<file path="src/rtl/mem_bus_ctrl.sv">
// Memory-side bus controller: routes datapath requests to the RAM or IO port and returns a done pulse.
// Optional IO ack timeout is compiled in with `define BUS_TIMEOUT_EN.
module mem_bus_ctrl #(
  parameter int                 WIDTH             = 16,
  parameter logic [WIDTH-1:0]   INSTRUCTION_MEM   = 16'h0000,
  parameter logic [WIDTH-1:0]   INTERRUPT_CONTROL = 16'h5FFF,
  parameter logic [WIDTH-1:0]   IO_MEM            = 16'hCFFD,
  parameter int                 RAM_LAT           = 1,
  parameter int                 TIMEOUT           = 16
) (
  input  logic             clk,
  input  logic             reset,
  input  logic             req_valid,
  input  logic             req_write,
  input  logic [WIDTH-1:0] address,
  input  logic [WIDTH-1:0] wdata,
  output logic             req_done,
  output logic [WIDTH-1:0] rdata,
  output logic             bus_err,
  output logic             ram_en,
  output logic             ram_we,
  output logic [WIDTH-1:0] ram_addr,
  output logic [WIDTH-1:0] ram_wdata,
  input  logic [WIDTH-1:0] ram_rdata,
  output logic             io_req,
  output logic             io_we,
  output logic [WIDTH-1:0] io_addr,
  output logic [WIDTH-1:0] io_wdata,
  input  logic [WIDTH-1:0] io_rdata,
  input  logic             io_ack
);

  typedef enum logic [1:0] {
    IDLE = 2'd0,
    RAM  = 2'd1,
    IO   = 2'd2,
    DONE = 2'd3
  } state_t;

  localparam logic [2:0]       RAM_LAST  = 3'(RAM_LAT - 1);
  localparam logic [WIDTH-1:0] PROT_SPAN = INTERRUPT_CONTROL - INSTRUCTION_MEM;
  localparam logic [WIDTH-1:0] ZERO_W    = {WIDTH{1'b0}};
  localparam logic [WIDTH-1:0] ONES_W    = {WIDTH{1'b1}};

  if (RAM_LAT < 1 || RAM_LAT > 7 || TIMEOUT < 1) begin : gBadParams
    $error("mem_bus_ctrl: RAM_LAT must be 1..7 and TIMEOUT must be >= 1");
  end

  state_t           stateR;
  state_t           stateNxt;
  logic [WIDTH-1:0] addrR;
  logic [WIDTH-1:0] wdataR;
  logic             writeR;
  logic             errR;
  logic [WIDTH-1:0] rdataR;
  logic [2:0]       ramCntR;
  logic [WIDTH-1:0] protOffset;
  logic             protHit;
  logic             ioHit;
  logic             ramLast;
  logic             toExpire;

  // Offset compare keeps the region test correct even when the region starts at zero.
  assign protOffset = address - INSTRUCTION_MEM;
  assign protHit    = req_write && (protOffset <= PROT_SPAN);
  assign ioHit      = (address >= IO_MEM);
  assign ramLast    = (ramCntR == RAM_LAST);

`ifdef BUS_TIMEOUT_EN
  localparam logic [WIDTH-1:0] TO_LAST = WIDTH'(TIMEOUT - 1);
  localparam logic [WIDTH-1:0] ONE_W   = {{(WIDTH-1){1'b0}}, 1'b1};

  logic [WIDTH-1:0] toCntR;

  // Cycles spent waiting for io_ack; restarts on every entry into IO.
  always_ff @(posedge clk or negedge reset) begin
    if (!reset) begin
      toCntR <= ZERO_W;
    end else if (stateR == IO) begin
      toCntR <= toCntR + ONE_W;
    end else begin
      toCntR <= ZERO_W;
    end
  end

  assign toExpire = (stateR == IO) && (toCntR == TO_LAST);
`else
  assign toExpire = 1'b0;
`endif

  // State register.
  always_ff @(posedge clk or negedge reset) begin
    if (!reset) begin
      stateR <= IDLE;
    end else begin
      stateR <= stateNxt;
    end
  end

  // Next-state decode; an ack in the expiry cycle still finishes without error.
  always_comb begin
    stateNxt = stateR;
    case (stateR)
      IDLE: begin
        if (req_valid) begin
          if (protHit) begin
            stateNxt = DONE;
          end else if (ioHit) begin
            stateNxt = IO;
          end else begin
            stateNxt = RAM;
          end
        end else begin
          stateNxt = IDLE;
        end
      end
      RAM: begin
        if (ramLast) begin
          stateNxt = DONE;
        end else begin
          stateNxt = RAM;
        end
      end
      IO: begin
        if (io_ack || toExpire) begin
          stateNxt = DONE;
        end else begin
          stateNxt = IO;
        end
      end
      DONE:    stateNxt = IDLE;
      default: stateNxt = IDLE;
    endcase
  end

  // Request latch, RAM beat counter, error flag and returned load data.
  always_ff @(posedge clk or negedge reset) begin
    if (!reset) begin
      addrR   <= ZERO_W;
      wdataR  <= ZERO_W;
      writeR  <= 1'b0;
      errR    <= 1'b0;
      rdataR  <= ZERO_W;
      ramCntR <= 3'd0;
    end else begin
      case (stateR)
        IDLE: begin
          if (req_valid) begin
            addrR   <= address;
            wdataR  <= wdata;
            writeR  <= req_write;
            errR    <= protHit;
            ramCntR <= 3'd0;
          end
        end
        RAM: begin
          ramCntR <= ramCntR + 3'd1;
          if (ramLast && !writeR) begin
            rdataR <= ram_rdata;
          end
        end
        IO: begin
          if (io_ack) begin
            if (!writeR) begin
              rdataR <= io_rdata;
            end
          end else if (toExpire) begin
            errR <= 1'b1;
            if (!writeR) begin
              rdataR <= ONES_W;
            end
          end
        end
        DONE:    errR <= 1'b0;
        default: errR <= 1'b0;
      endcase
    end
  end

  // Port outputs decode from registered state and the request latch only.
  assign req_done  = (stateR == DONE);
  assign bus_err   = (stateR == DONE) && errR;
  assign rdata     = rdataR;
  assign ram_en    = (stateR == RAM);
  assign ram_we    = (stateR == RAM) && writeR;
  assign ram_addr  = (stateR == RAM) ? addrR  : ZERO_W;
  assign ram_wdata = (stateR == RAM) ? wdataR : ZERO_W;
  assign io_req    = (stateR == IO);
  assign io_we     = (stateR == IO) && writeR;
  assign io_addr   = (stateR == IO) ? addrR  : ZERO_W;
  assign io_wdata  = (stateR == IO) ? wdataR : ZERO_W;

endmodule

</file>
<file path="config.mk">
export PLATFORM = ihp-sg13g2
export DESIGN_NAME = mem_bus_ctrl
export DESIGN_NICKNAME = d
export VERILOG_FILES = /design/src/rtl/mem_bus_ctrl.sv
export SDC_FILE = /design/constraint.sdc
export NUM_CORES = 1
export LEC_CHECK = 0
export BUFFER_PORTS_ARGS = -buffer_cell sg13g2_buf_2
export CORE_MARGIN = 35
export CORE_UTILIZATION = 40
export CTS_CLUSTER_DIAMETER = 50
export CTS_CLUSTER_SIZE = 5
export DETAILED_ROUTE_END_ITERATION = 8
export PLACE_DENSITY_LB_ADDON = 0.1
export SETUP_SLACK_MARGIN = 0.1
export SYNTH_ARGS = -nofsm -noshare
export SYNTH_HDL_FRONTEND = slang
export SYNTH_SLANG_ARGS = --single-unit
</file>
<file path="constraint.sdc">
create_clock -name clk -period 2 [get_ports clk]
set_clock_uncertainty 0.2 [all_clocks]
set_input_delay 0.3 -clock clk [delete_from_list [all_inputs] [get_ports clk]]
set_output_delay 0.3 -clock clk [all_outputs]
set_load 0.01 [all_outputs]
</file>
==> impl_metrics.yaml, run 1 <==
drt:
  metal4_length_um: 14
  wl_um: 14300
  via_per_inst: 5.26
  dr.pass1.iters: 4
  drtAntennaViolNets: 0
  routed-wl-metal3_um: 7120
  vias: 2211
  first_iter_violations: 71
  drc_errors: 0
  wl_per_cell_um: 34.0
  highest_layer: "Metal4"
  metal2_length_um: 7160
synthesis:
  synth_top_area_share_pct: 53.5
  ys_warn_count: 1
  ys.flop_type: "dfrbpq_1"
  ys_seq_area_share_pct: 53.5
  syn_nets: 309
  ys_ff_latch: 55
  syn_inst: 240
  ys_types: 21
  yosysMostFrequentCell: "and2_1"
  synth_common_cells: "69 x and2_1, 67 x mux2_1, 55 x dfrbpq_1"
  syn_area_per_cell_um2: 21.0
  synth_area_leaders: "dfrbpq_1 54%, mux2_1 24%, and2_1 12%"
  synth_area_mm2: 0.00503
  yosys.area.top_type: "dfrbpq_1"
cells_and_area:
  fin_nets: 490
  area.sequential_mm2: 0.00269
  stdcell_area_mm2: 0.00664
  fin_cells: 420
  multi_input_area_mm2: 0.00216
  layout-drive-gt1-share_pct: 41.2
  nFillCells: 672
  areaGrowthSynthToFinish_pct: 31.8
  antenna_cells: 0
sta:
  drv_fanout: 0
  fmax_ghz: 0.570
  worst_pin_slew_ns: 0.238
  relSlewSlack_pct: 90.5
  setup-tns-final_ns: 0
  grt_setup_unrepaired: "false"
  finalSetupViolCount: 0
  period_share_pct: 87.6
  slew_violations: 0
  holdWs_ns: 0.0570
  hold_violations: 0
  timing.final.ws_setup_ns: 0.247
  period_minus_slack_ns: 1.75
grt:
  grt_max_degree: 9
  antenna_found_initial: 0
  grt_pass1_wl_um: 19900
  overflow: 0
  grt_use_total_pct: 5.61
  grt_pass1_vias: 2512
place:
  io_buffer_count: 154
  place_hpwl_um: 12400
  dp_slack_ns: 0.421
  place_congestion: 0.582
  dpl-instance-area_mm2: 0.00650
  dp_cells: 410
min_path:
  hold_class: "in2reg"
  hold_start: "io_ack"
  holdPathStages: 3
  hold_end: "stateR[0]"
clock_network:
  cts_tree: "done"
  clkTransAtPathRegs_ns: 0.05
  cts-root-buf: "buf_4"
  cts-htree-levels: 3
  cts_made_buffers: 9
  clock_path_buffers: 2
  insertion_delay_ns: 0.23
  cts_setup_buffers: 0
  cts.sinks: 55
floorplanning:
  dieArea_mm2: 0.0332
  die_h_um: 182
  die_w_um: 182
  initial_core_util_pct: 42.5
  tap_cells: 0
  ios: 155
  rows: 28
  core_mm2: 0.0118
pwr:
  p_per_area_mw_per_mm2: 697
  power_leakage_nw: 365
  peakVddDrop_mv: 7.48
critical_path:
  crit_arrival_ns: 1.25
  crit_family: "buffers and inverters"
  worstPathMaxFanout: 8
  timing.rr.end: "rdata[15]"
  max_stage_delay_ns: 0.26
  crit_buf_inv: 3
  ff2ff_path_depth: 5
  rrSetupSlack_ns: 0.47
  worstPathCellList: "nor2b_2, buf_2, buf_1, and2_1, buf_2"
  worst_ep_required_time_ns: 1.50
  critPathKind: "reg2out"
  r2r_start: "stateR[1]"
  cp-end-kind: "output port"
  cpMostUsedCell: "buf_2"
  critPathSlowestCell: "dfrbpq_1"
  start_kind: "flop"
flow_run:
  max_cap_viol_count: 0
run_status:
  status: "finished clean"
[registers in the layout, indices dropped and copies added, names as in the netlist]
signal / flops
stateR: 2
ramCntR: 3
wdataR: 16
rdata: 16
errR: 1
addrR: 16
writeR: 1
[how the worst max path moves through the flow]
stage | to | startpoint | slack, ns | cells after the start
after floorplan | io_addr[0] | stateR[1] | 0.61 | 5
after global placement | rdata[10] | stateR[1] | 0.46 | 5
after detailed placement | rdata[15] | stateR[1] | 0.42 | 5
after CTS | io_wdata[8] | stateR[1] | 0.17 | 5
after global routing | io_wdata[1] | stateR[1] | 0.11 | 5
final | io_wdata[15] | stateR[1] | 0.25 | 5
[logic make-up (layout without fill, tap and decap cells)]
kind of cell	count (synthesis)	after routing	synth area share, %
AOI/OAI and AO/OA	10	10	1.94
buffers and inverters	18	198	3.64
muxes	67	67	24.1
DFF	55	55	53.5
and+or+nand+nor	90	90	16.8
[metal layers]
layer / GRT usage (%) / vias up
Metal1: - / 1218
Metal2: 12.6 / 989
Metal3: 10.1 / 4
Metal4: 0 / 0
Metal5: 0 / -
[report_power, final]
part	switching, mW	internal, mW
logic	0.767	0.993
registers	0.236	2.24
clock network	0.223	0.168
[final cells by class]
type                            instances  share of cell area, %
Timing Repair Buffer                  185                   24.6
Clock buffer                            9                   1.97
Sequential cell                        55                   40.6
Inverter                                3                  0.246
Multi-Input combinational cell        167                   32.5
Clock inverter                          1                 0.0820
[through the flow]
step / utilization, % / power [mW]
4_1_cts: 56.0 / 4.69
2_1_floorplan: - / 3.51
5_1_grt: 56.1 / 4.91
3_5_place_dp: 54.9 / 4.29
6_report: 56.1 / 4.63
3_3_place_gp: 54.9 / 4.28
[layout by cell type (no fill, tap or decap), types with 3 or more instances in the layout]
master    synthesis  final
buf_4             0      9
nand2b_1          3      3
nand2_1           3      3
nor2_1            3      3
dfrbpq_1         55     55
a22oi_1           4      4
buf_2             5    160
inv_1             3      4
and2_1           69     69
nand4_1           3      3
o21ai_1           5      5
mux2_1           67     67
buf_1             7     25
[tightest hold or removal path: stages]
cell and delay (ns):
buf_2 0.06, nand2b_1 0.04, a22oi_1 0.05
[timing repair]
action,in CTS,in global routing
hold buffers,0,0
resized for setup,0,2
hold endpoints to repair,0,0
endpoints found under the setup margin,0,9
Power figures use the tool's default switching activity.
==> run 2, diff against run 1 <==
--- a/config.mk
+++ b/config.mk
@@ -5,12 +5,12 @@
 export SDC_FILE = /design/constraint.sdc
 export NUM_CORES = 1
 export LEC_CHECK = 0
-export BUFFER_PORTS_ARGS = -buffer_cell sg13g2_buf_2
 export CORE_MARGIN = 35
 export CORE_UTILIZATION = 40
 export CTS_CLUSTER_DIAMETER = 50
 export CTS_CLUSTER_SIZE = 5
 export DETAILED_ROUTE_END_ITERATION = 8
+export DONT_BUFFER_PORTS = 1
 export PLACE_DENSITY_LB_ADDON = 0.1
 export SETUP_SLACK_MARGIN = 0.1
 export SYNTH_ARGS = -nofsm -noshare
==> constraint.sdc (replaced) <==
create_clock -name clk -period 1.64 [get_ports clk]
set_clock_uncertainty 0.2 [all_clocks]
set_input_delay 0.246 -clock clk [delete_from_list [all_inputs] [get_ports clk]]
set_output_delay 0.246 -clock clk [all_outputs]
set_load 0.01 [all_outputs]
==> run 2 against run 1 <==
  * The flow now finishes with violations (max-fanout violations)
  * Worst setup slack worse by 0.071 ns
  * Register-to-register slack worse by 0.22 ns
  * Via count down 17%
  * First-iteration DRC count up 31%
  * Clock power rose by 24%
  * Sequential power rose by 26%
  * Clock-buffer cell count unchanged
  * Hold slack got worse by 0.029 ns
  * Largest cell class unchanged
  * Sequential share of layout area increased by 5.4 points
  * Highest routed layer is now Metal3
  * Design area shrank 12%
  * Global-route usage down 0.13 points
  * Largest power group unchanged
==> impl_metrics.yaml, run 2 (synthesis gave the netlist of run 1 again) <==
cells_and_area:
  fin_cells: 294
  fin_nets: 364
  antenna_cells: 0
  areaGrowthSynthToFinish_pct: 16.5
  mostFrequentLayoutCell: "mux2_1"
  layout-drive-gt1-share_pct: 11.9
  most-common-layout-cells: "67 x mux2_1, 65 x and2_1, 53 x dfrbpq_1, 35 x dlygate4sd3_1, 16 x buf_4"
drt:
  wl_per_cell_um: 47.5
  vias: 1837
  wl_um: 14000
  dr.pass1.iters: 4
  first_iter_violations: 93
  drtAntennaViolNets: 0
  via_per_inst: 6.25
  drc_errors: 0
sta:
  period_minus_slack_ns: 1.46
  holdWs_ns: 0.0285
  finalSetupViolCount: 0
  worst_pin_slew_ns: 0.219
  grt_setup_unrepaired: "false"
  fmax_ghz: 0.683
  period_share_pct: 89.3
  relSlewSlack_pct: 91.3
  drv_fanout: 1
  hold_violations: 0
  setup-tns-final_ns: 0
  slew_violations: 0
pwr:
  intPower_mw: 3.86
  peakVddDrop_mv: 8.83
  p_switching_mw: 1.42
  power_frac_comb_pct: 31.6
  p_per_area_mw_per_mm2: 899
  power_leakage_nw: 415
  swShare_pct: 26.8
  p_seq_share_pct: 59.2
  clockPowerShare_pct: 9.2
min_path:
  hold_class: "in2reg"
clock_network:
  cts_tree: "done"
  cts.sinks: 55
  clock_path_buffers: 2
  cts-root-buf: "buf_4"
  cts_made_buffers: 9
  cts-htree-levels: 3
  clkTransAtPathRegs_ns: 0.05
  insertion_delay_ns: 0.23
critical_path:
  r2r_start: "stateR[1]"
  cp-startpoint: "stateR[0]"
  worstPathMaxFanout: 8
  crit_end: "ram_wdata[15]"
  crit_arrival_ns: 1.02
  rrSetupSlack_ns: 0.25
  worst_ep_required_time_ns: 1.19
  timing.rr.end: "rdata[7]"
  critPathKind: "reg2out"
  start_kind: "flop"
  cp-end-kind: "output port"
  ff2ff_path_depth: 6
place:
  io_buffer_count: 0
  place_congestion: 0.592
  place_hpwl_um: 11200
  dp_cells: 247
floorplanning:
  dieArea_mm2: 0.0332
  rows: 28
  die_h_um: 182
  initial_core_util_pct: 42.5
  ios: 155
  tap_cells: 0
  die_w_um: 182
  core_mm2: 0.0118
flow_run:
  max_cap_viol_count: 0
run_status:
  violations: "max-fanout violations"
  status: "complete, but fails checks"
grt:
  antenna_found_initial: 0
  grt_pass1_vias: 2086
  grt_pass1_wl_um: 19100
  grt_max_degree: 56
  grt_use_total_pct: 5.47
  overflow: 0
==> run 2: worst min path at each step <==
stage               slack [ns]       end  cells after the start   startpoint
finish                    0.03  rdata[9]                      2  io_rdata[9]
global route             0.006  addrR[7]                      1        reset
CTS                      -0.07  addrR[4]                      0        reset
detailed placement        0.09      errR                      2         errR
global placement          0.09      errR                      2         errR
floorplan                 0.07      errR                      2         errR
==> run 2: metal layers <==
layer   global-route usage [%]  routed length [um]
Metal2                    12.5                7070
Metal3                    9.68                6900
Metal4                       0                   0
Metal5                       0                   0
==> run 2: metrics by stage <==
stage	utilization [%]	area (um^2)	setup WS, ns	power [mW]
after floorplan	-	5030	0.301	4.28
after global placement	42.7	5050	0.270	4.70
after detailed placement	42.7	5050	0.252	4.71
after CTS	48.9	5790	0.115	5.30
after global routing	49.5	5860	0.101	5.58
final	49.5	5860	0.176	5.27
==> run 2: cell type report <==
type                    instances  area, um^2
multi-input cells             167        2160
repair buffers                 59         849
clock inverters                 1        5.44
inverters                       3        16.3
flip-flops and latches         55        2700
clock buffers                   9         131
fillers                       657        5970
==> run 2: what timing repair did <==
item,in CTS,in global routing
hold endpoints to repair,90,55
setup endpoints to repair,51,59
setup buffers,1,0
hold buffers,35,1
resized for setup,9,10
==> run 2: worst max-delay path: stages (launching register included) <==
cell and delay (ns):
dfrbpq_2 0.24, nor2b_2 0.13, buf_4 0.13, buf_4 0.13, and2_1 0.15
==> run 2: power by group through the flow <==
stage | clock (mW) | combinational [mW] | sequential, mW
after floorplan | 0 | 1.27 | 3.01
after global placement | 0 | 1.54 | 3.16
after detailed placement | 0 | 1.56 | 3.15
after CTS | 0.511 | 1.65 | 3.14
after global routing | 0.552 | 1.83 | 3.20
final | 0.484 | 1.67 | 3.12
==> run 3, diff against run 2 <==
--- a/config.mk
+++ b/config.mk
@@ -6,7 +6,7 @@
 export NUM_CORES = 1
 export LEC_CHECK = 0
 export CORE_MARGIN = 35
-export CORE_UTILIZATION = 40
+export CORE_UTILIZATION = 35
 export CTS_CLUSTER_DIAMETER = 50
 export CTS_CLUSTER_SIZE = 5
 export DETAILED_ROUTE_END_ITERATION = 8
==> constraint.sdc (replaced) <==
create_clock -name clk -period 1.64 [get_ports clk]
set_clock_uncertainty 0.2 [all_clocks]
set_input_delay 0.082 -clock clk [delete_from_list [all_inputs] [get_ports clk]]
set_output_delay 0.082 -clock clk [all_outputs]
set_load 0.01 [all_outputs]
==> run 3 against run 2 <==
  * The run still ends with max-fanout violations unresolved
  * Die area increased by 8.7%
  * Cell count increased by 14%
  * Sequential share of layout area decreased by 4.2 points
  * Power up 1.9%
==> impl_metrics.yaml, run 3 (synthesis gave the netlist of run 1 again) <==
floorplanning:
  ios: 155
  rows: 30
  die_h_um: 190
  tap_cells: 0
  die_w_um: 190
  dieArea_mm2: 0.0361
  initial_core_util_pct: 37.1
  core_mm2: 0.0136
sta:
  relSlewSlack_pct: 90.2
  fmax_ghz: 0.680
  period_minus_slack_ns: 1.47
  timing.final.ws_setup_ns: 0.170
  hold_violations: 0
  worst_pin_slew_ns: 0.245
  slew_violations: 0
  holdWs_ns: 0.0892
  period_share_pct: 89.7
  drv_fanout: 1
  setup-tns-final_ns: 0
  finalSetupViolCount: 0
  grt_setup_unrepaired: "false"
grt:
  grt_use_total_pct: 5.39
  grt_pass1_vias: 2254
  antenna_found_initial: 0
  grt_max_degree: 56
  overflow: 0
  grt_pass1_wl_um: 20400
drt:
  first_iter_violations: 89
  wl_per_cell_um: 44.6
  routed-wl-metal3_um: 7060
  metal4_length_um: 90
  drtAntennaViolNets: 0
  vias: 2076
  drc_errors: 0
  via_per_inst: 6.22
  metal2_length_um: 7760
  wl_um: 14900
  dr.pass1.iters: 4
critical_path:
  critPathSlowestCell: "dlygate4sd3_1"
  max_stage_delay_ns: 0.40
  start_kind: "primary input"
  crit_buf_inv: 2
  crit_family: "buffers and inverters"
  worst_ep_required_time_ns: 1.56
  cpMostUsedCell: "dlygate4sd3_1"
  crit_arrival_ns: 1.39
  worstPathCellList: "dlygate4sd3_1, nand4_1, or4_1, nand3_1, a22oi_1, dlygate4sd3_1"
  worstPathMaxFanout: 4
  critPathKind: "in2reg"
  cp-end-kind: "flop"
min_path:
  hold_class: "in2reg"
pwr:
  p_per_area_mw_per_mm2: 833
  peakVddDrop_mv: 8.11
  p_switching_mw: 1.45
  power_frac_comb_pct: 32.9
  finalPower_mw: 5.37
  swShare_pct: 26.9
  power_leakage_nw: 504
  p_seq_share_pct: 58.1
  clockPowerShare_pct: 9.0
  intPower_mw: 3.93
cells_and_area:
  final_core_util_pct: 47.6
  mostFrequentLayoutCell: "dlygate4sd3_1"
  areaGrowthSynthToFinish_pct: 28.2
  antenna_cells: 0
  layout-drive-gt1-share_pct: 8.98
  most-common-layout-cells: "70 x dlygate4sd3_1, 69 x and2_1, 67 x mux2_1, 53 x dfrbpq_1, 14 x buf_1"
  fin_cells: 334
  stdcell_area_mm2: 0.00646
  fin_nets: 404
clock_network:
  clock_path_buffers: 2
  cts-root-buf: "buf_4"
  clkTransAtPathRegs_ns: 0.05
  cts_tree: "done"
  cts_made_buffers: 9
  cts.sinks: 55
  cts-htree-levels: 3
  insertion_delay_ns: 0.23
place:
  dp_slack_ns: 0.250
  place_congestion: 0.580
  dp_cells: 248
  io_buffer_count: 0
  place_hpwl_um: 11200
  dpl-instance-area_mm2: 0.00507
flow_run:
  max_cap_viol_count: 0
run_status:
  status: "complete, but fails checks"
  violations: "max-fanout violations"
run 3: layer usage:
layer   GRT usage [%]  share of wire [%]  vias to the layer above
Metal5              0                  0                        -
Metal4              0               0.60                        0
Metal1              -                  -                     1041
Metal3           9.22                 47                       16
Metal2           12.7                 52                     1019
run 3: worst reg2reg max path, stage by stage (launching register included):
cell and delay, ns:
dfrbpq_2 0.21, nor2b_2 0.13, buf_8 0.10, mux2_1 0.16, dlygate4sd3_1 0.39, mux2_1 0.11
run 3: final timing paths:
kind | slack [ns] | from | end | depth (start not counted)
worst min-delay path | 0.09 | io_ack | rdata[2] | 4
min in group asynchronous | 0.32 | reset | addrR[7] | 2
worst max register to register | 0.22 | stateR[1] | rdata[14] | 5
worst max-delay path | 0.17 | address[15] | stateR[0] | 6
max in group asynchronous | 0.86 | reset | rdata[14] | 2
worst min register to register | 0.11 | errR | errR | 2
run 3: timing repair:
action / 4_1_cts / 5_1_grt
hold buffers: 69 / 2
setup buffers: 0 / 5
resized for setup: 7 / 3
cloned: 0 / 0
hold endpoints to repair: 110 / 55
endpoints found under the setup margin: 40 / 38
run 3: cell type report:
class                           instances  area (um^2)
Fill cell                             732         7100
Multi-Input combinational cell        167         2160
Clock buffer                            9          131
Sequential cell                        55         2700
Clock inverter                          1         5.44
Inverter                                3         16.3
Timing Repair Buffer                   99         1450
run 3: power groups by stage:
stage	registers, mW	clock network [mW]	logic, mW
global placement	3.16	0	1.57
floorplan	3.01	0	1.27
global route	3.20	0.553	1.94
finish	3.12	0.486	1.77
CTS	3.14	0.519	1.73
detailed placement	3.15	0	1.57
